The PDK used here is ASAP7 with modified .lib files: the timing, capacitance and power values were changed, while the .lef, .gds and wire RC files are unchanged. All results below are for the modified .lib, and differ from what the original PDK gives.

File: src/rtl/ahb_lite_master.sv
// Single-outstanding AHB-Lite initiator: req/ack front end -> non-pipelined SINGLE transfers.
// Optional data-phase watchdog enabled by defining AHB_MST_TIMEOUT_EN.
module ahb_lite_master #(
  parameter int AW      = 32,
  parameter int TIMEOUT = 255
) (
  input  logic          hclk,
  input  logic          hreset,
  input  logic          req,
  input  logic          req_we,
  input  logic [AW-1:0] req_addr,
  input  logic [1:0]    req_size,
  input  logic [31:0]   req_wd,
  output logic          ack,
  output logic [31:0]   rd,
  output logic          err,
  output logic          busy,
  output logic [AW-1:0] haddr,
  output logic [1:0]    htrans,
  output logic          hwrite,
  output logic [2:0]    hsize,
  output logic [2:0]    hburst,
  output logic [31:0]   hwdata,
  input  logic [31:0]   hrdata,
  input  logic          hready,
  input  logic [1:0]    hresp
);

  typedef enum logic [1:0] {S_IDLE, S_ADDR, S_DATA, S_RESP} state_t;

  state_t      state, state_nxt;
  logic [31:0] wd_q;
  logic        misaligned;
  logic        tmo;

  always_comb begin
    misaligned = (req_size == 2'd3) ||
                 ((req_size == 2'd1) && req_addr[0]) ||
                 ((req_size == 2'd2) && (req_addr[1:0] != 2'b00));
  end

`ifdef AHB_MST_TIMEOUT_EN
  localparam int CW = ($clog2(TIMEOUT+1) > 8) ? $clog2(TIMEOUT+1) : 8;
  logic [CW-1:0] tmo_cnt;

  // Counter sits at zero outside DATA, so entering DATA always starts a fresh count.
  always_ff @(posedge hclk) begin
    if (hreset)                tmo_cnt <= '0;
    else if (state != S_DATA)  tmo_cnt <= '0;
    else if (!hready)          tmo_cnt <= tmo_cnt + CW'(1);
  end

  // Fires on the wait cycle that brings the count to TIMEOUT; hready=1 wins.
  assign tmo = (state == S_DATA) && !hready && (tmo_cnt == CW'(TIMEOUT-1));
`else
  localparam int unused_timeout = TIMEOUT;
  assign tmo = 1'b0;
`endif

  always_ff @(posedge hclk) begin
    if (hreset) state <= S_IDLE;
    else        state <= state_nxt;
  end

  always_comb begin
    state_nxt = state;
    case (state)
      S_IDLE: if (req) state_nxt = misaligned ? S_RESP : S_ADDR;
      S_ADDR: if (hready) state_nxt = S_DATA;
      S_DATA: if (hready || tmo) state_nxt = S_RESP;
      S_RESP: state_nxt = S_IDLE;
      default: state_nxt = S_IDLE;
    endcase
  end

  always_ff @(posedge hclk) begin
    if (hreset) begin
      haddr  <= '0;
      hwrite <= 1'b0;
      hsize  <= 3'b000;
      hwdata <= '0;
      wd_q   <= '0;
      rd     <= '0;
      err    <= 1'b0;
    end else begin
      case (state)
        S_IDLE: if (req) begin
          haddr  <= req_addr;
          hwrite <= req_we;
          hsize  <= {1'b0, req_size};
          wd_q   <= req_wd;
          err    <= misaligned;
        end
        S_ADDR: if (hready && hwrite) hwdata <= wd_q;
        S_DATA: begin
          if (hready) begin
            err <= (hresp == 2'b01);
            // Errored reads leave the previous read data intact.
            if (!hwrite && (hresp != 2'b01)) rd <= hrdata;
          end else if (tmo) begin
            err <= 1'b1;
          end
        end
        default: ;
      endcase
    end
  end

  assign htrans = (state == S_ADDR) ? 2'b10 : 2'b00;
  assign busy   = (state != S_IDLE);
  assign ack    = (state == S_RESP);
  assign hburst = 3'b000;

endmodule

File: config.mk
export PLATFORM = asap7
export DESIGN_NAME = ahb_lite_master
export DESIGN_NICKNAME = d
export VERILOG_FILES = /design/src/rtl/ahb_lite_master.sv
export SDC_FILE = /design/constraint.sdc
export NUM_CORES = 1
export LEC_CHECK = 0
export BC_NLDM_LIB_FILES = /design/modified/asap7sc7p5t_AO_RVT_FF_nldm_211120.lib /design/modified/asap7sc7p5t_INVBUF_RVT_FF_nldm_220122.lib /design/modified/asap7sc7p5t_OA_RVT_FF_nldm_211120.lib /design/modified/asap7sc7p5t_SIMPLE_RVT_FF_nldm_211120.lib /design/modified/asap7sc7p5t_SEQ_RVT_FF_nldm_220123.lib
export BUFFER_PORTS_ARGS = -buffer_cell BUFx2_ASAP7_75t_R
export CORE_UTILIZATION = 51
export CORNER = BC
export CTS_CLUSTER_SIZE = 14
export DETAILED_ROUTE_END_ITERATION = 7
export GPL_ROUTABILITY_DRIVEN = 1
export PLACE_DENSITY = 0.81
export SYNTH_ARGS = -nofsm -noshare
export SYNTH_HDL_FRONTEND = slang
export SYNTH_SLANG_ARGS = --single-unit
File: constraint.sdc
# times in ps, capacitances in fF
create_clock -name hclk -period 259 [get_ports hclk]
set_input_delay 38.85 -clock hclk [delete_from_list [all_inputs] [get_ports hclk]]
set_output_delay 38.85 -clock hclk [all_outputs]
set_load 2 [all_outputs]
File: asap7_excerpts/config.mk
# Excerpt of asap7/config.mk
# A value set with ?= is a default, which the design's own settings replace.
export DONT_USE_CELLS          = *x1p*_ASAP7* *xp*_ASAP7*
export DONT_USE_CELLS          += SDF* ICG*
export IO_PLACER_H             ?= M4
export IO_PLACER_V             ?= M5
export PLACE_DENSITY ?= 0.60
export MIN_ROUTING_LAYER       ?= M2
export MIN_CLK_ROUTING_LAYER   ?= M4
export MAX_ROUTING_LAYER       ?= M7
File: asap7_excerpts/tech.lef
# Excerpt of asap7/lef/asap7_tech_1x_201209.lef
LAYER M1
  TYPE ROUTING ;
  DIRECTION VERTICAL ;
  PITCH 0.036 ;
  WIDTH 0.018 ;
END M1
LAYER M2
  TYPE ROUTING ;
  DIRECTION HORIZONTAL ;
  WIDTH 0.018 ;
  PITCH 0.045 0.036 ;
END M2
LAYER M3
  TYPE ROUTING ;
  DIRECTION VERTICAL ;
  PITCH 0.036 ;
  WIDTH 0.018 ;
END M3
LAYER M4
  TYPE ROUTING ;
  DIRECTION HORIZONTAL ;
  PITCH 0.048 ;
  WIDTH 0.024 ;
END M4
LAYER M5
  TYPE ROUTING ;
  DIRECTION VERTICAL ;
  PITCH 0.048 ;
  WIDTH 0.024 ;
END M5
LAYER M6
  TYPE ROUTING ;
  DIRECTION HORIZONTAL ;
  PITCH 0.064 ;
  WIDTH 0.032 ;
END M6
LAYER M7
  TYPE ROUTING ;
  DIRECTION VERTICAL ;
  PITCH 0.064 ;
  WIDTH 0.032 ;
  TYPE ROUTING ;
  DIRECTION VERTICAL ;
END M7
# Excerpt of asap7/lef/asap7sc7p5t_28_R_1x_220121a.lef
SITE asap7sc7p5t
  CLASS CORE ;
  SIZE 0.054 BY 0.270 ;
END asap7sc7p5t
File: asap7_excerpts/setRC.tcl
# Excerpt of asap7/setRC.tcl
# Resistance in kohm and capacitance in fF, per um of wire. Final timing uses extracted values instead.
set_layer_rc -layer M2 -resistance 4.62311E-02 -capacitance 1.84542E-01
set_layer_rc -layer M3 -resistance 3.63251E-02 -capacitance 1.53955E-01
set_layer_rc -layer M4 -resistance 2.03083E-02 -capacitance 1.89434E-01
set_layer_rc -layer M5 -resistance 1.93005E-02 -capacitance 1.71593E-01
set_layer_rc -layer M6 -resistance 1.18619E-02 -capacitance 1.76146E-01
set_layer_rc -layer M7 -resistance 1.25311E-02 -capacitance 1.47030E-01
set_wire_rc -signal -resistance 3.23151E-02 -capacitance 1.73323E-01
set_wire_rc -clock -resistance 5.13971E-02 -capacitance 1.44549E-01
File: asap7_excerpts/modified/cells.lib
/* modified .lib (not the original values) */
/* Excerpt of the modified library that the flow read. Cells: for some kinds of gate, the type with
   the most total area after synthesis of run 1. Some cells of the worst setup path after layout of
   run 1 are included. Delay tables are given for some arcs of that path, cut to the rows and
   columns near its slews and loads. Further tables are examples, with their first few index points
   only. All files have the units and conditions of the first. Everything else is left out. */
/* /design/modified/asap7sc7p5t_AO_RVT_FF_nldm_211120.lib (modified) */
library (asap7sc7p5t_AO_RVT_FF_nldm_211120) {
  delay_model : table_lookup;
  capacitive_load_unit (1,ff);
  leakage_power_unit : "1pW";
  time_unit : "1ps";
  voltage_unit : "1V";
  nom_voltage : 0.77;
  lu_table_template (delay_template_7x7_x1) {
    variable_1 : input_net_transition;
    variable_2 : total_output_net_capacitance;
  }
  cell (AO21x1_ASAP7_75t_R) {
    area : 0.08748;
    leakage_power () {
      value : 114.821;
    }
    pin (Y) {
      direction : output;
      function : "(A1 * A2) + (B)";
      timing () {
        related_pin : "A1";
        timing_sense : positive_unate;
        timing_type : combinational;
        cell_rise (delay_template_7x7_x1) {
          index_1 ("5, 10, 20");
          index_2 ("0.72, 1.44");
          values ( \
            "11.6902, 13.8468", \
            "12.5226, 14.6827", \
            "13.9008, 16.1004" \
          );
        }
      }
    }
    pin (A1) {
      direction : input;
      capacitance : 0.632408;
    }
    pin (A2) {
      direction : input;
      capacitance : 0.646856;
    }
    pin (B) {
      direction : input;
      capacitance : 0.647152;
    }
  }
}
/* /design/modified/asap7sc7p5t_INVBUF_RVT_FF_nldm_220122.lib (modified) */
library (asap7sc7p5t_INVBUF_RVT_FF_nldm_211120) {
  lu_table_template (delay_template_7x7_x1) {
    variable_1 : input_net_transition;
    variable_2 : total_output_net_capacitance;
  }
  power_lut_template (power_template_7x7_x1) {
    variable_1 : input_transition_time;
    variable_2 : total_output_net_capacitance;
  }
  cell (BUFx12f_ASAP7_75t_R) {
    area : 0.26244;
    pin (Y) {
      direction : output;
      function : "A";
      timing () {
        related_pin : "A";
        timing_sense : positive_unate;
        timing_type : combinational;
        cell_rise (delay_template_7x7_x1) {
          index_1 ("20, 40, 80");
          index_2 ("23.04, 46.08");
          values ( \
            "22.9688, 29.4236", \
            "26.8139, 33.3158", \
            "31.8106, 38.2923" \
          );
        }
      }
    }
    pin (A) {
      direction : input;
      capacitance : 2.88794;
    }
  }
  cell (BUFx2_ASAP7_75t_R) {
    area : 0.0729;
    leakage_power () {
      value : 122.64;
    }
    pin (Y) {
      direction : output;
      function : "A";
    }
    pin (A) {
      direction : input;
      capacitance : 0.640517;
    }
  }
  cell (BUFx4f_ASAP7_75t_R) {
    area : 0.11664;
    pin (Y) {
      direction : output;
      function : "A";
      timing () {
        related_pin : "A";
        timing_sense : positive_unate;
        timing_type : combinational;
        cell_rise (delay_template_7x7_x1) {
          index_1 ("20, 40, 80, 160");
          index_2 ("2.88, 5.76");
          values ( \
            "18.1649, 20.6965", \
            "22.042, 24.6564", \
            "27.0962, 29.8163", \
            "33.3683, 36.2987" \
          );
        }
      }
    }
    pin (A) {
      direction : input;
      capacitance : 1.20984;
    }
  }
  cell (BUFx6f_ASAP7_75t_R) {
    area : 0.1458;
    pin (Y) {
      direction : output;
      function : "A";
      timing () {
        related_pin : "A";
        timing_sense : positive_unate;
        timing_type : combinational;
        cell_fall (delay_template_7x7_x1) {
          index_1 ("20, 40, 80");
          index_2 ("5.76, 11.52, 23.04");
          values ( \
            "19.8932, 22.8745, 28.2088", \
            "24.849, 27.9686, 33.418", \
            "31.8266, 35.1816, 40.8217" \
          );
        }
      }
    }
    pin (A) {
      direction : input;
      capacitance : 1.47981;
    }
  }
  cell (INVx1_ASAP7_75t_R) {
    area : 0.04374;
    leakage_power () {
      value : 59.6876;
    }
    pin (Y) {
      direction : output;
      function : "!A";
      timing () {
        related_pin : "A";
        timing_sense : negative_unate;
        timing_type : combinational;
        cell_rise (delay_template_7x7_x1) {
          index_1 ("5, 10, 20");
          index_2 ("0.72, 1.44, 2.88");
          values ( \
            "7.1558, 9.8767, 15.2047", \
            "9.19217, 12.1936, 17.4976", \
            "12.074, 16.0609, 22.3433" \
          );
        }
      }
      internal_power () {
        related_pin : "A";
        rise_power (power_template_7x7_x1) {
          index_1 ("5, 10, 20");
          index_2 ("0.72, 1.44, 2.88");
          values ( \
            "0.143625, 0.14792, 0.151445", \
            "0.138286, 0.140871, 0.143488", \
            "0.140151, 0.141161, 0.142004" \
          );
        }
      }
    }
    pin (A) {
      direction : input;
      capacitance : 0.581159;
    }
  }
}
/* /design/modified/asap7sc7p5t_OA_RVT_FF_nldm_211120.lib (modified) */
library (asap7sc7p5t_OA_RVT_FF_nldm_211120) {
  lu_table_template (delay_template_7x7_x1) {
    variable_1 : input_net_transition;
    variable_2 : total_output_net_capacitance;
  }
  power_lut_template (power_template_7x7_x1) {
    variable_1 : input_transition_time;
    variable_2 : total_output_net_capacitance;
  }
  cell (OA211x2_ASAP7_75t_R) {
    area : 0.11664;
    leakage_power () {
      value : 206.556;
    }
    pin (Y) {
      direction : output;
      function : "(A1 * B * C) + (A2 * B * C)";
      timing () {
        related_pin : "A1";
        timing_sense : positive_unate;
        timing_type : combinational;
        cell_rise (delay_template_7x7_x1) {
          index_1 ("5, 10, 20");
          index_2 ("1.44, 2.88, 5.76");
          values ( \
            "18.7782, 21.5762, 26.1974", \
            "20.1553, 22.8605, 27.5039", \
            "22.8067, 25.5775, 30.2035" \
          );
        }
      }
      internal_power () {
        related_pin : "C";
        when : "(!A1 * A2 * B)";
        rise_power (power_template_7x7_x1) {
          index_1 ("5, 10, 20");
          index_2 ("1.44, 2.88");
          values ( \
            "0.203172, 0.208483", \
            "0.201288, 0.206419", \
            "0.198949, 0.203284" \
          );
        }
      }
    }
    pin (A1) {
      direction : input;
      capacitance : 0.611518;
    }
    pin (A2) {
      direction : input;
      capacitance : 0.644573;
    }
    pin (B) {
      direction : input;
      capacitance : 0.493829;
    }
    pin (C) {
      direction : input;
      capacitance : 0.505405;
    }
  }
}
/* /design/modified/asap7sc7p5t_SIMPLE_RVT_FF_nldm_211120.lib (modified) */
library (asap7sc7p5t_SIMPLE_RVT_FF_nldm_250407) {
  lu_table_template (delay_template_7x7) {
    variable_1 : input_net_transition;
    variable_2 : total_output_net_capacitance;
  }
  cell (AND2x2_ASAP7_75t_R) {
    area : 0.08748;
    cell_leakage_power : 193.746;
    leakage_power () {
      value : 193.746;
    }
    pin (Y) {
      direction : output;
      function : "(A * B)";
      timing () {
        related_pin : "A";
        timing_sense : positive_unate;
        timing_type : combinational;
        cell_rise (delay_template_7x7) {
          index_1 ("5, 10");
          index_2 ("1.44, 2.88, 5.76");
          values ( \
            "18.3248, 21.4625, 26.8751", \
            "19.5479, 22.6826, 28.0881" \
          );
        }
      }
    }
    pin (A) {
      direction : input;
      capacitance : 0.599459;
    }
    pin (B) {
      direction : input;
      capacitance : 0.611632;
    }
  }
  cell (NAND2x1_ASAP7_75t_R) {
    area : 0.08748;
    cell_leakage_power : 83.9762;
    leakage_power () {
      value : 83.9762;
    }
    pin (Y) {
      direction : output;
      function : "(!A) + (!B)";
    }
    pin (A) {
      direction : input;
      capacitance : 1.40267;
    }
    pin (B) {
      direction : input;
      capacitance : 1.40471;
    }
  }
  cell (NAND2x2_ASAP7_75t_R) {
    area : 0.1458;
    pin (Y) {
      direction : output;
      function : "(!A) + (!B)";
      timing () {
        related_pin : "B";
        timing_sense : negative_unate;
        timing_type : combinational;
        cell_rise (delay_template_7x7) {
          index_1 ("10, 20, 40");
          index_2 ("2.88, 5.76");
          values ( \
            "12.6528, 17.7049", \
            "16.3356, 21.9467", \
            "21.5498, 28.9149" \
          );
        }
      }
    }
    pin (A) {
      direction : input;
      capacitance : 2.72882;
    }
    pin (B) {
      direction : input;
      capacitance : 2.88829;
    }
  }
  cell (NOR2x1_ASAP7_75t_R) {
    area : 0.08748;
    cell_leakage_power : 69.2681;
    leakage_power () {
      value : 69.2681;
    }
    pin (Y) {
      direction : output;
      function : "(!A * !B)";
      timing () {
        related_pin : "A";
        timing_sense : negative_unate;
        timing_type : combinational;
        cell_rise (delay_template_7x7) {
          index_1 ("5, 10");
          index_2 ("0.72, 1.44");
          values ( \
            "11.0517, 14.1287", \
            "13.0369, 16.2121" \
          );
        }
      }
    }
    pin (A) {
      direction : input;
      capacitance : 1.35091;
    }
    pin (B) {
      direction : input;
      capacitance : 1.3692;
    }
  }
  cell (OR3x1_ASAP7_75t_R) {
    area : 0.08748;
    cell_leakage_power : 91.0084;
    leakage_power () {
      value : 91.0084;
    }
    pin (Y) {
      direction : output;
      function : "(A) + (B) + (C)";
      timing () {
        related_pin : "A";
        timing_sense : positive_unate;
        timing_type : combinational;
        cell_rise (delay_template_7x7) {
          index_1 ("5, 10, 20");
          index_2 ("0.72, 1.44, 2.88");
          values ( \
            "10.7844, 13.0314, 17.2431", \
            "12.3036, 14.5534, 18.7732", \
            "14.3787, 16.6609, 20.9385" \
          );
        }
      }
    }
    pin (A) {
      direction : input;
      capacitance : 0.588326;
    }
    pin (B) {
      direction : input;
      capacitance : 0.551868;
    }
    pin (C) {
      direction : input;
      capacitance : 0.581641;
    }
  }
  cell (TIELOx1_ASAP7_75t_R) {
    area : 0.04374;
    cell_leakage_power : 3.34284;
    leakage_power () {
      value : 3.34284;
    }
    pin (L) {
      direction : output;
      function : "0";
    }
  }
}
/* /design/modified/asap7sc7p5t_SEQ_RVT_FF_nldm_220123.lib (modified) */
library (asap7sc7p5t_SEQ_RVT_FF_nldm_220123) {
  lu_table_template (delay_template_7x7) {
    variable_1 : input_net_transition;
    variable_2 : total_output_net_capacitance;
  }
  power_lut_template (passive_power_template_7x1) {
    variable_1 : input_transition_time;
  }
  cell (DFFHQNx1_ASAP7_75t_R) {
    area : 0.2916;
    leakage_power () {
      value : 204.949;
    }
    pin (QN) {
      direction : output;
      function : "IQN";
      timing () {
        related_pin : "CLK";
        timing_sense : non_unate;
        timing_type : rising_edge;
        cell_fall (delay_template_7x7) {
          index_1 ("5, 10, 20");
          index_2 ("1.44, 2.88, 5.76");
          values ( \
            "37.9363, 44.0594, 53.451", \
            "39.5561, 45.6807, 55.0712", \
            "42.4351, 48.5532, 57.9468" \
          );
        }
      }
    }
    pin (CLK) {
      direction : input;
      capacitance : 0.657733;
      internal_power () {
        when : "(!D * !QN)";
        fall_power (passive_power_template_7x1) {
          index_1 ("5, 10");
          values ( \
            "0.715339, 0.709565" \
          );
        }
      }
    }
    pin (D) {
      direction : input;
      capacitance : 0.782901;
    }
    ff (IQN,IQNN) {
      clocked_on : "CLK";
      next_state : "!D";
    }
  }
}
# results with the modified .lib
After elaboration in Yosys (flattened, before gate mapping)
Cells that the tools add are included.

Bits in writable memories: 0. Bits in registers: 134. Word-level logic and storage cells: 44. Bits in read-only memories: 0. Output and inout bits: 108. Latch bits: 0. Input port bits: 105. Memories: 0.

Reductions and logical operators: 16. $mul: 0. Shift operators: 0. Divide/modulo/power cells: 0. Eq/ne operators: 11. Bitwise operators: 0. Muxes and demuxes: 9. Magnitude comparators: 0. Add/sub/neg operators: 0.

Operator list (number): 2-bit 2-to-1 mux (5); 3-bit AND reduction (3); 2-bit equality test (second input constant) (4); 2-bit one-hot mux with 4 select lines (1); 2-bit by 1-bit equality test with 1-bit output (second input constant) (3); 2-bit != test (second input constant) (3); 2-bit nonzero test (3); 1-bit logical AND (4); 2-bit AND reduction (2); 2-bit logical NOT (1); 1-bit logical OR (2); 1-bit 2-to-1 mux (2); 2-bit by 1-bit != test with 1-bit output (second input constant) (1); 1-bit one-hot mux with 2 select lines (1); 1-bit logical NOT (1).

Logic depth before layout (Yosys ltp)
Gate-level depths: netlist of run 1.

Word-level depth: 7. Depth in mapped cells: 7. Mapped depth without buffers: 4.

Worst setup path before layout of run 1
Ideal clock, no wire load.

Path type: reg-to-reg. Start: register state[1]. End: register hwdata[10]. Buffers on the path: 3. Cell stages (with the launch flop): 8. Slack: 70.2 ps. Library setup time: 16.1 ps. Period minus slack after synthesis: 188.8 ps. Arrival: 172.7 ps. Required time: 242.9 ps. Cells stage by stage: DFFHQNx1 > BUFx6f > INVx3 > OR4x1 > BUFx6f > BUFx12f > NAND2x1 > OA211x2.

Word-level cells in the longest chain between the ends: 2.

RTL lines: start, declared (RTL line 31) `state_t state, state_nxt;`; start signal, assigned (RTL line 62) `else state <= state_nxt;`; 2-bit by 1-bit equality test with 1-bit output (RTL line 86) `case (state)`; 2-bit AND reduction (no source line); end signal, assigned (RTL line 94) `S_ADDR: if (hready && hwrite) hwdata <= wd_q;`; end, declared (RTL line 23) `output logic [31:0] hwdata,`.

Every way passes these cells. A chain may end at the register's enable or synchronous reset.

Final worst setup path of run 1
Start: register state[1]. End: output busy.

Word-level cells in the longest chain between the ends: 1.

RTL lines: 2-bit nonzero test (RTL line 110) `assign busy = (state != S_IDLE);`; end, declared (RTL line 17) `output logic busy,`.

Every way passes these cells.

The excerpt's cells in the synthesized netlist of run 1
Cells by type: DFFHQNx1 (number 134, total area 39.074 um^2); OA211x2 (number 131, total area 15.280 um^2); INVx1 (number 137, total area 5.992 um^2); OR3x1 (number 68, total area 5.949 um^2); NAND2x1 (number 35, total area 3.062 um^2); AO21x1 (number 34, total area 2.974 um^2); BUFx2 (number 37, total area 2.697 um^2); BUFx12f (number 3, total area 0.787 um^2); AND2x2 (number 6, total area 0.525 um^2); BUFx6f (number 3, total area 0.437 um^2); NOR2x1 (number 2, total area 0.175 um^2); NAND2x2 (number 1, total area 0.146 um^2); TIELOx1 (number 1, total area 0.044 um^2); other types (8) (number 25, total area 2.420 um^2); all cells (number 617, total area 79.563 um^2).

Worst setup path after layout of run 1, arc by arc
With extracted wires. A load is pins plus wire; the timer also models wire resistance, so a delay can differ from the table's value at that load.

Path type: reg-to-output. Launch clock arrival: 70.3 ps.

Arc by arc: DFFHQNx1 (timing arc CLK->QN, edges rise->fall, wire delay to the input 0.0 ps, input transition 13.4 ps, load 2.47 fF, cell delay 44.8 ps); BUFx6f (timing arc A->Y, edges fall->fall, wire delay to the input 0.2 ps, input transition 24.5 ps, load 8.77 fF, cell delay 22.0 ps); NAND2x2 (timing arc B->Y, edges fall->rise, wire delay to the input 1.7 ps, input transition 14.3 ps, load 3.82 fF, cell delay 15.9 ps); BUFx12f (timing arc A->Y, edges rise->rise, wire delay to the input 0.1 ps, input transition 27.8 ps, load 35.04 fF, cell delay 22.1 ps); BUFx4f (timing arc A->Y, edges rise->rise, wire delay to the input 12.7 ps, input transition 47.9 ps, load 2.23 fF, cell delay 22.4 ps).

Arrival: 212.4 ps. Required time: 220.1 ps. Slack: 7.8 ps.

# results with the modified .lib
==> results.toml, run 1 <==
[finish]
post-route-util_pct = 68.9
n_antenna_cell = 0
mostFrequentLayoutCells = "BUFx2 (274), INVx1 (135), DFFHQNx1 (133)"
syn_to_final_growth_pct = 30.7
layout_commonest_cell = "BUFx2"
nets = 978
drive_gt1_share_pct = 53.1

[clocking]
cts_buffers = 17
cts_max_level = 4
cts_tree = "done"
clock_sinks = 134
clockBufferDepth = 2
path_clk_slew_ps = 14
clock_latency_ps = 70
root_buffer = "BUFx4"

[pwr]
clkPwrFrac_pct = 37.1
powerDensity_nw_per_um2 = 19800
switching_share_pct = 29.7
leakagePower_nw = 100
p_seq_share_pct = 42.9
irDropWorstVdd_uv = 6710
combPwrFrac_pct = 20.0
totalPowerFinal_mw = 2.06
switchingPower_mw = 0.613
p_int_mw = 1.45

[global_routing]
grt_usage_pct = 10.7
gr-usage-m4_pct = 5.64
grt_pass1_wl_um = 2900
grt_pass1_vias = 6208
grtUsagem2_pct = 21.4
top_usage_layer = "M2"
use_m3_pct = 20.4
grt_max_degree = 48
gr-total-overflow = 0

[sta]
min_period_over_period_pct = 97.0
finalSetupViolCount = 0
fin_skew_ps = 3.71
fin_crit_ps = 251
maxSlewViolCount = 0
hold_viol_final = 0
worst_pin_slew_ps = 112
relSlewSlack_pct = 65.1
max_freq_ghz = 3.98

[yosys]
ys_seq_area_share_pct = 49.1
synth_cells = 617
ys_types = 21
syn_area_per_cell_um2 = 0.129
ys_ff_latch = 134
netlist_area_um2 = 79.6
ys_warn_count = 1

[place]
numPortBuffers = 207
gp_congestion = 0.574
dp_hpwl_um = 1260

[floorplanning]
dieArea_um2 = 210
core_area_um2 = 151
fp.dieH_um = 14.5
io_pins = 213
dieWidth_um = 14.5
num_rows = 45
initial_core_util_pct = 52.7

[worst_setup_path]
cp_max_fo = 47
rrSetupSlack_ps = 43
start_kind = "flip-flop"
cp.arrival_ps = 212
r2r_end = "hwdata[8]$_SDFFE_PP0P_"
crit_path_max_incr_delay_ps = 45
critPathKind = "flip-flop to output port"
crit_slowest_cell = "DFFHQNx1"
cp.required_ps = 220
r2r-start = "state[1]$_SDFFE_PP0P_"
reg2reg_depth = 6
end_kind = "output port"
cp_cell_sequence = "BUFx6f, NAND2x2, BUFx12f, BUFx4f"

[hold_path]
whs_path_depth = 3
holdCritPathClass = "primary input to flip-flop"
hp-start = "req_addr[10]"
hold_end = "haddr[10]$_SDFFE_PP0P_"

[run_status]
status = "finished, final reports clean"

[run]
drv_cap = 0

[routing]
first_iter_violations = 167
finalWirelength_um = 1880
ant_nets = 0
routedWlPerCell_um = 1.93
drc_errors = 0
via_per_inst = 6.61
vias = 6434
drt-pass1-iter-count = 4
## cells in the mapped netlist (all sizes together)
library cell	instances	share of area, %
OA211	131	19
AND2	6	0.66
AO221	1	0.18
NAND2	36	4.0
DFFHQN	134	49
AOI21	1	0.15
OR3	68	7.5
TIELO	1	0.055
AOI221	1	0.26
AO21	34	3.7
NOR2	2	0.22
OR4	1	0.13
OA21	2	0.26
INV	138	7.6
BUF	59	6.7
AND3	2	0.22
## logic make-up after synthesis
family                 synth area share [%]
buffers and inverters                  14.3
AO/OA/AOI/OAI                          23.8
flip-flops                             49.1
AND/OR/NAND/NOR                        12.7
other                                0.0550
## worst max-delay path, delay by kind of cell (launching register included)
kind / cells / cell delay, ps
flops: 1 / 45
simple gates: 1 / 16
buf+inv: 3 / 66
## per-stage QoR
stage | TNS [ps] | area, um2 | worst slack [ps] | cells | hold slack (ps)
global route | -0.0985 | 104 | -0.0985 | 974 | 0.642
global placement | 0 | 94.0 | 47.8 | 875 | 44.1
CTS | 0 | 102 | 0.575 | 952 | 0.00641
detailed placement | 0 | 94.0 | 44.1 | 875 | 44.1
floorplan | 0 | 79.7 | 70.2 | 621 | 33.1
finish | 0 | 104 | 7.75 | 974 | 4.37
## layer usage
layer | vias up | wire length (um)
M1 | 2546 | -
M2 | 3256 | 636
M3 | 478 | 863
M4 | 154 | 234
M5 | 0 | 146
M6 | 0 | 0
M7 | - | 0
## sequential cells by signal, summed over array words and instances (netlist names)
name,flops
haddr,32
state,2
hsize,2
hwrite,1
hwdata,32
rd,32
err,1
wd_q,32
## power by group through the flow
stage	logic (mW)	clock network (mW)	registers [mW]
global route	0.431	0.799	0.887
detailed placement	0.381	0	0.909
CTS	0.400	0.773	0.885
global placement	0.376	0	0.909
floorplan	0.293	0	0.905
finish	0.413	0.767	0.885
## worst max path at each step
stage / from / to
2_1_floorplan: state[1]$_SDFFE_PP0P_ / hwdata[10]$_SDFFE_PP0P_
5_1_grt: state[1]$_SDFFE_PP0P_ / busy
6_report: state[1]$_SDFFE_PP0P_ / busy
4_1_cts: state[1]$_SDFFE_PP0P_ / busy
3_5_place_dp: state[0]$_SDFFE_PP0P_ / rd[26]$_SDFFE_PP0P_
3_3_place_gp: state[0]$_SDFFE_PP0P_ / rd[31]$_SDFFE_PP0P_
## repair_timing
item,in CTS,in global routing
hold endpoints to repair,35,21
gates resized for setup,1,5
setup buffers,0,1
hold buffers,47,21
setup endpoints to repair,1,1
## cell type report
class	instances	area [um2]
fill	736	46.9
sequential	134	39.1
multi-input combinational	285	29.1
timing repair buffer	292	22.1
inverter	138	6.09
clock buffer	21	3.82
tap	90	2.62
clock inverter	9	0.904
tie	5	0.219
Power figures use the tool's default switching activity.
==> inputs of run 2 (changes only) <==
--- a/config.mk
+++ b/config.mk
@@ -7,12 +7,12 @@
 export LEC_CHECK = 0
 export BC_NLDM_LIB_FILES = /design/modified/asap7sc7p5t_AO_RVT_FF_nldm_211120.lib /design/modified/asap7sc7p5t_INVBUF_RVT_FF_nldm_220122.lib /design/modified/asap7sc7p5t_OA_RVT_FF_nldm_211120.lib /design/modified/asap7sc7p5t_SIMPLE_RVT_FF_nldm_211120.lib /design/modified/asap7sc7p5t_SEQ_RVT_FF_nldm_220123.lib
 export BUFFER_PORTS_ARGS = -buffer_cell BUFx2_ASAP7_75t_R
-export CORE_UTILIZATION = 51
+export CORE_UTILIZATION = 46
 export CORNER = BC
 export CTS_CLUSTER_SIZE = 14
 export DETAILED_ROUTE_END_ITERATION = 7
 export GPL_ROUTABILITY_DRIVEN = 1
-export PLACE_DENSITY = 0.81
+export PLACE_DENSITY = 0.77
 export SYNTH_ARGS = -nofsm -noshare
 export SYNTH_HDL_FRONTEND = slang
 export SYNTH_SLANG_ARGS = --single-unit
==> constraint.sdc (replaced) <==
# times in ps, capacitances in fF
create_clock -name hclk -period 210 [get_ports hclk]
set_input_delay 31.5 -clock hclk [delete_from_list [all_inputs] [get_ports hclk]]
set_output_delay 31.5 -clock hclk [all_outputs]
set_load 2 [all_outputs]
# results with the modified .lib
==> run 2 against run 1 <==
Worst hold slack improved by 1.8 ps. Count of clock-buffer cells in the layout rose by 2. Combinational power rose by 35%. The flow now finishes with violations (negative setup slack). Via count rose by 5.1%. Worst setup slack got worse by 17 ps. Sequential share of layout area fell by 2.3 points. Critical endpoint is now htrans[1].
==> results.toml, run 2 (same netlist as run 1, synthesis figures left out) <==
[floorplanning]
dieWidth_um = 15.2
io_pins = 213
core_area_um2 = 170
initial_core_util_pct = 46.8
num_rows = 48
dieArea_um2 = 230
fp.dieH_um = 15.2

[routing]
routedWlPerCell_um = 1.82
drc_errors = 0
via_per_inst = 6.37
finalWirelength_um = 1940
first_iter_violations = 199
drt-pass1-iter-count = 4
vias = 6764
ant_nets = 0

[finish]
mostFrequentLayoutCells = "BUFx2 (341), INVx1 (134), DFFHQNx1 (133)"
syn_to_final_growth_pct = 39.3
layout_commonest_cell = "BUFx2"
drive_gt1_share_pct = 57.1
n_fill_cell = 806
n_antenna_cell = 0
final_area_um2 = 111
multiInputGateArea_um2 = 29.2
nets = 1058
regArea_um2 = 39.1

[pwr]
leakagePower_nw = 107
clkPwrFrac_pct = 36.9
combPwrFrac_pct = 21.4
switching_share_pct = 29.5
switchingPower_mw = 0.772
powerDensity_nw_per_um2 = 23600
totalPowerFinal_mw = 2.61
irDropWorstVdd_uv = 8130
p_seq_share_pct = 41.7
p_int_mw = 1.84

[hold_path]
hp-start = "hrdata[22]"
hold_end = "rd[22]$_SDFFE_PP0P_"
holdCritPathClass = "primary input to flip-flop"
whs_path_depth = 4

[sta]
fin_skew_ps = 3.62
relSlewSlack_pct = 68.8
min_period_over_period_pct = 105
finalSetupViolCount = 2
hold_viol_final = 0
fin_crit_ps = 220
worst_slack_ps = -9.62
rsz0062_at_grt = "yes"
worst_pin_slew_ps = 99.9
max_freq_ghz = 4.55
maxSlewViolCount = 0

[worst_setup_path]
path_buf_inv = 3
reg2reg_depth = 5
r2r-start = "state[0]$_SDFFE_PP0P_"
critPathKind = "flip-flop to output port"
r2r_end = "hwdata[11]$_SDFFE_PP0P_"
cp_cell_sequence = "BUFx6f, INVx5, AND2x4, BUFx6f"
crit_path_max_incr_delay_ps = 56
rrSetupSlack_ps = 8
cp.required_ps = 179
cp.arrival_ps = 188
crit_slowest_cell = "DFFHQNx2"
cp_max_fo = 4
path_delay_family = "flip-flops"
end_kind = "output port"
crit_top_cell = "BUFx6f"
start_kind = "flip-flop"

[global_routing]
grt_max_degree = 64
gr-usage-m4_pct = 4.28
grt_usage_pct = 10.2
gr-total-overflow = 0
grtUsagem2_pct = 20.7
top_usage_layer = "M2"
grt_pass1_wl_um = 3040
use_m3_pct = 20.2
grt_pass1_vias = 6658

[place]
dp_hpwl_um = 1210
dp_slack_ps = 23.3
gp_congestion = 0.562
post_dp_cell_area_um2 = 94.8
numPortBuffers = 207

[clocking]
clockBufferDepth = 2
cts_buffers = 17
root_buffer = "BUFx4"
cts_max_level = 4
cts_tree = "done"
clock_latency_ps = 70
clock_sinks = 134
path_clk_slew_ps = 15

[run]
drv_cap = 0

[run_status]
status = "complete, but fails checks"
violations = "negative setup slack"
## run 2: how the worst max path moves through the flow
stage                          startpoint                      end  slack, ps  depth (start not counted)
global placement    state[0]$_SDFFE_PP0P_      rd[19]$_SDFFE_PP0P_         24                          4
global route        state[0]$_SDFFE_PP0P_                htrans[1]        -16                          4
finish              state[0]$_SDFFE_PP0P_                htrans[1]        -10                          4
CTS                 state[0]$_SDFFE_PP0P_                htrans[1]        -14                          4
detailed placement  state[0]$_SDFFE_PP0P_      rd[31]$_SDFFE_PP0P_         23                          4
floorplan           state[1]$_SDFFE_PP0P_  hwdata[10]$_SDFFE_PP0P_         21                          7
## run 2: power groups by stage
stage,clock (mW),combinational (mW),sequential (mW)
2_1_floorplan,0,0.361,1.12
3_3_place_gp,0,0.472,1.12
3_5_place_dp,0,0.474,1.12
4_1_cts,0.974,0.548,1.09
5_1_grt,1.00,0.582,1.09
6_report,0.966,0.558,1.09
## run 2: what timing repair did
action | 4_1_cts | 5_1_grt
endpoints found under the hold margin | 101 | 0
setup buffers | 6 | 3
gates cloned | 1 | 0
resized for setup | 14 | 5
pin swaps | 1 | 0
hold buffers | 136 | 0
setup endpoints to repair | 3 | 3
## run 2: area by class of cell
class | count | share of cell area, %
clock buffers | 23 | 3.63
clock inverters | 9 | 0.790
inverters | 138 | 5.57
multi-input cells | 285 | 26.4
flip-flops and latches | 134 | 35.3
well taps | 96 | 2.53
tie cells | 5 | 0.197
repair buffers | 372 | 25.6
## run 2: worst register-to-register path, delay by kind of cell, from the launching register on
family          cells  stage delay (ps)
compound gates      1               21
buf+inv             2               49
flops               1               56
simple gates        2               67
## run 2: stage by stage
step | util, % | TNS [ps] | std cells | hold WS, ps
6_report | 65.1 | -14.7 | 1062 | 6.15
5_1_grt | 65.1 | -29.1 | 1062 | 2.99
4_1_cts | 65.0 | -26.3 | 1060 | 4.44
3_5_place_dp | 55.7 | 0 | 885 | 44.1
3_3_place_gp | 55.7 | 0 | 885 | 43.6
2_1_floorplan | - | 0 | 621 | 25.7
## run 2: metal layers
layer / wire [um] / part of all wire [%] / vias up
M4: 199 / 10 / 148
M2: 673 / 35 / 3449
M6: 0 / 0 / 0
M3: 927 / 48 / 459
M7: 0 / 0 / -
M5: 138 / 7.1 / 0
M1: - / - / 2708
==> inputs of run 3 (changes only) <==
--- a/config.mk
+++ b/config.mk
@@ -13,6 +13,8 @@
 export DETAILED_ROUTE_END_ITERATION = 7
 export GPL_ROUTABILITY_DRIVEN = 1
 export PLACE_DENSITY = 0.77
+export RECOVER_POWER = 100
+export SKIP_LAST_GASP = 1
 export SYNTH_ARGS = -nofsm -noshare
 export SYNTH_HDL_FRONTEND = slang
 export SYNTH_SLANG_ARGS = --single-unit
# results with the modified .lib
==> run 3 against run 2 <==
The flow still finishes with violations (negative setup slack). Worst setup slack better by 0.23 ps. Clock power hardly changed. Routed wire length is 0.52% higher. Critical path depth stayed put. Count of clock-buffer cells in the layout stayed put. Fmax is 0.10% higher. Final area is 0.46% lower. Highest routed layer unchanged.
==> results.toml, run 3 (same netlist as run 1, synthesis figures left out) <==
[finish]
nets = 1058
n_antenna_cell = 0
final_area_um2 = 110
syn_to_final_growth_pct = 38.6
n_fill_cell = 817
drive_gt1_share_pct = 56.9
mostFrequentLayoutCells = "BUFx2 (349), INVx1 (134), DFFHQNx1 (133)"
layout_commonest_cell = "BUFx2"
post-route-util_pct = 64.8

[floorplanning]
core_area_um2 = 170
dieWidth_um = 15.2
num_rows = 48
io_pins = 213
dieArea_um2 = 230
fp.dieH_um = 15.2
initial_core_util_pct = 46.8

[worst_setup_path]
reg2reg_depth = 4
end_kind = "output port"
start_kind = "flip-flop"
cp.arrival_ps = 188
r2r-start = "state[0]$_SDFFE_PP0P_"
critPathKind = "flip-flop to output port"
r2r_end = "wd_q[8]$_SDFFE_PP0P_"
cp.required_ps = 179
rrSetupSlack_ps = 0.7
cp_max_fo = 4

[routing]
m4_length_um = 195
routedWlPerCell_um = 1.83
via_per_inst = 6.30
finalWirelength_um = 1950
ant_nets = 0
vias = 6686
drt-pass1-iter-count = 4
wl_m2_um = 681
drc_errors = 0
first_iter_violations = 226
route.m3.wl_um = 932

[global_routing]
grt_usage_pct = 10.3
grt_pass1_vias = 6660
grt_pass1_wl_um = 3050
grt_max_degree = 64
gr-total-overflow = 0

[pwr]
p_int_mw = 1.84
powerDensity_nw_per_um2 = 23600
switchingPower_mw = 0.771
totalPowerFinal_mw = 2.61
p_seq_share_pct = 41.8
leakagePower_nw = 106
switching_share_pct = 29.6
combPwrFrac_pct = 21.1
clkPwrFrac_pct = 37.1
irDropWorstVdd_uv = 8110

[sta]
rsz0062_at_grt = "yes"
worst_pin_slew_ps = 100
worst_slack_ps = -9.39
maxSlewViolCount = 0
whs_ps = 6.48
hold_viol_final = 0
fin_skew_ps = 3.62
relSlewSlack_pct = 68.7
finalSetupViolCount = 2
min_period_over_period_pct = 104
fin_crit_ps = 219
max_freq_ghz = 4.56

[run_status]
status = "complete, but fails checks"
violations = "negative setup slack"

[clocking]
cts_tree = "done"
cts_max_level = 4
root_buffer = "BUFx4"
path_clk_slew_ps = 15
cts_buffers = 17
clock_latency_ps = 70
clock_sinks = 134
clockBufferDepth = 2

[place]
gp_congestion = 0.562
dp_hpwl_um = 1210
numPortBuffers = 207
post_dp_cell_area_um2 = 94.8
dp_slack_ps = 23.3

[run]
drv_cap = 0

[hold_path]
holdCritPathClass = "primary input to flip-flop"
whs_path_depth = 4
hp-start = "hrdata[22]"
hold_end = "rd[22]$_SDFFE_PP0P_"
==> run 3: stage by stage <==
stage	cells	setup TNS, ps
finish	1062	-13.5
global route	1062	-72.5
CTS	1060	-28.9
detailed placement	885	0
global placement	885	0
floorplan	621	0
==> run 3: per-layer routing <==
metal | up-vias | share of wire, % | GRT usage (%)
M1 | 2708 | - | -
M2 | 3409 | 35 | 20.5
M3 | 427 | 48 | 20.4
M4 | 142 | 10 | 4.38
M5 | 0 | 7.1 | 4.97
M6 | 0 | 0 | 0
M7 | - | 0 | 0
==> run 3: worst max-delay path by stage <==
stage	startpoint	endpoint	slack, ps	cells after the start
finish	state[0]$_SDFFE_PP0P_	htrans[1]	-9	4
CTS	state[0]$_SDFFE_PP0P_	htrans[1]	-14	4
global route	state[0]$_SDFFE_PP0P_	htrans[1]	-16	4
detailed placement	state[0]$_SDFFE_PP0P_	rd[31]$_SDFFE_PP0P_	23	4
global placement	state[0]$_SDFFE_PP0P_	rd[19]$_SDFFE_PP0P_	24	4
floorplan	state[1]$_SDFFE_PP0P_	hwdata[10]$_SDFFE_PP0P_	21	7
==> run 3: final cells by class <==
type	instances	area (um2)	area share (%)
clock buffer	23	4.02	3.65
clock inverter	9	0.875	0.793
inverter	138	6.15	5.58
multi-input combinational	285	29.2	26.5
sequential	134	39.1	35.4
tap	96	2.80	2.54
tie	5	0.219	0.198
timing repair buffer	372	27.9	25.3
==> run 3: critical path, stage by stage, from the launching register on <==
cell	delay [ps]
DFFHQNx2	56
BUFx6f	23
INVx5	8
AND2x4	17
BUFx6f	13
==> run 3: power groups by stage <==
stage	Sequential, mW	Combinational [mW]	Clock (mW)
finish	1.09	0.550	0.966
global route	1.09	0.573	1.00
CTS	1.09	0.545	0.974
detailed placement	1.12	0.474	0
global placement	1.12	0.472	0
floorplan	1.12	0.361	0
==> run 3: timing repair <==
action	4_1_cts	5_1_grt
cloned	1	0
pin swaps	1	0
hold endpoints to repair	101	0
setup buffers	6	3
hold buffers	136	0
setup endpoints to repair	3	3
gates resized for setup	11	6
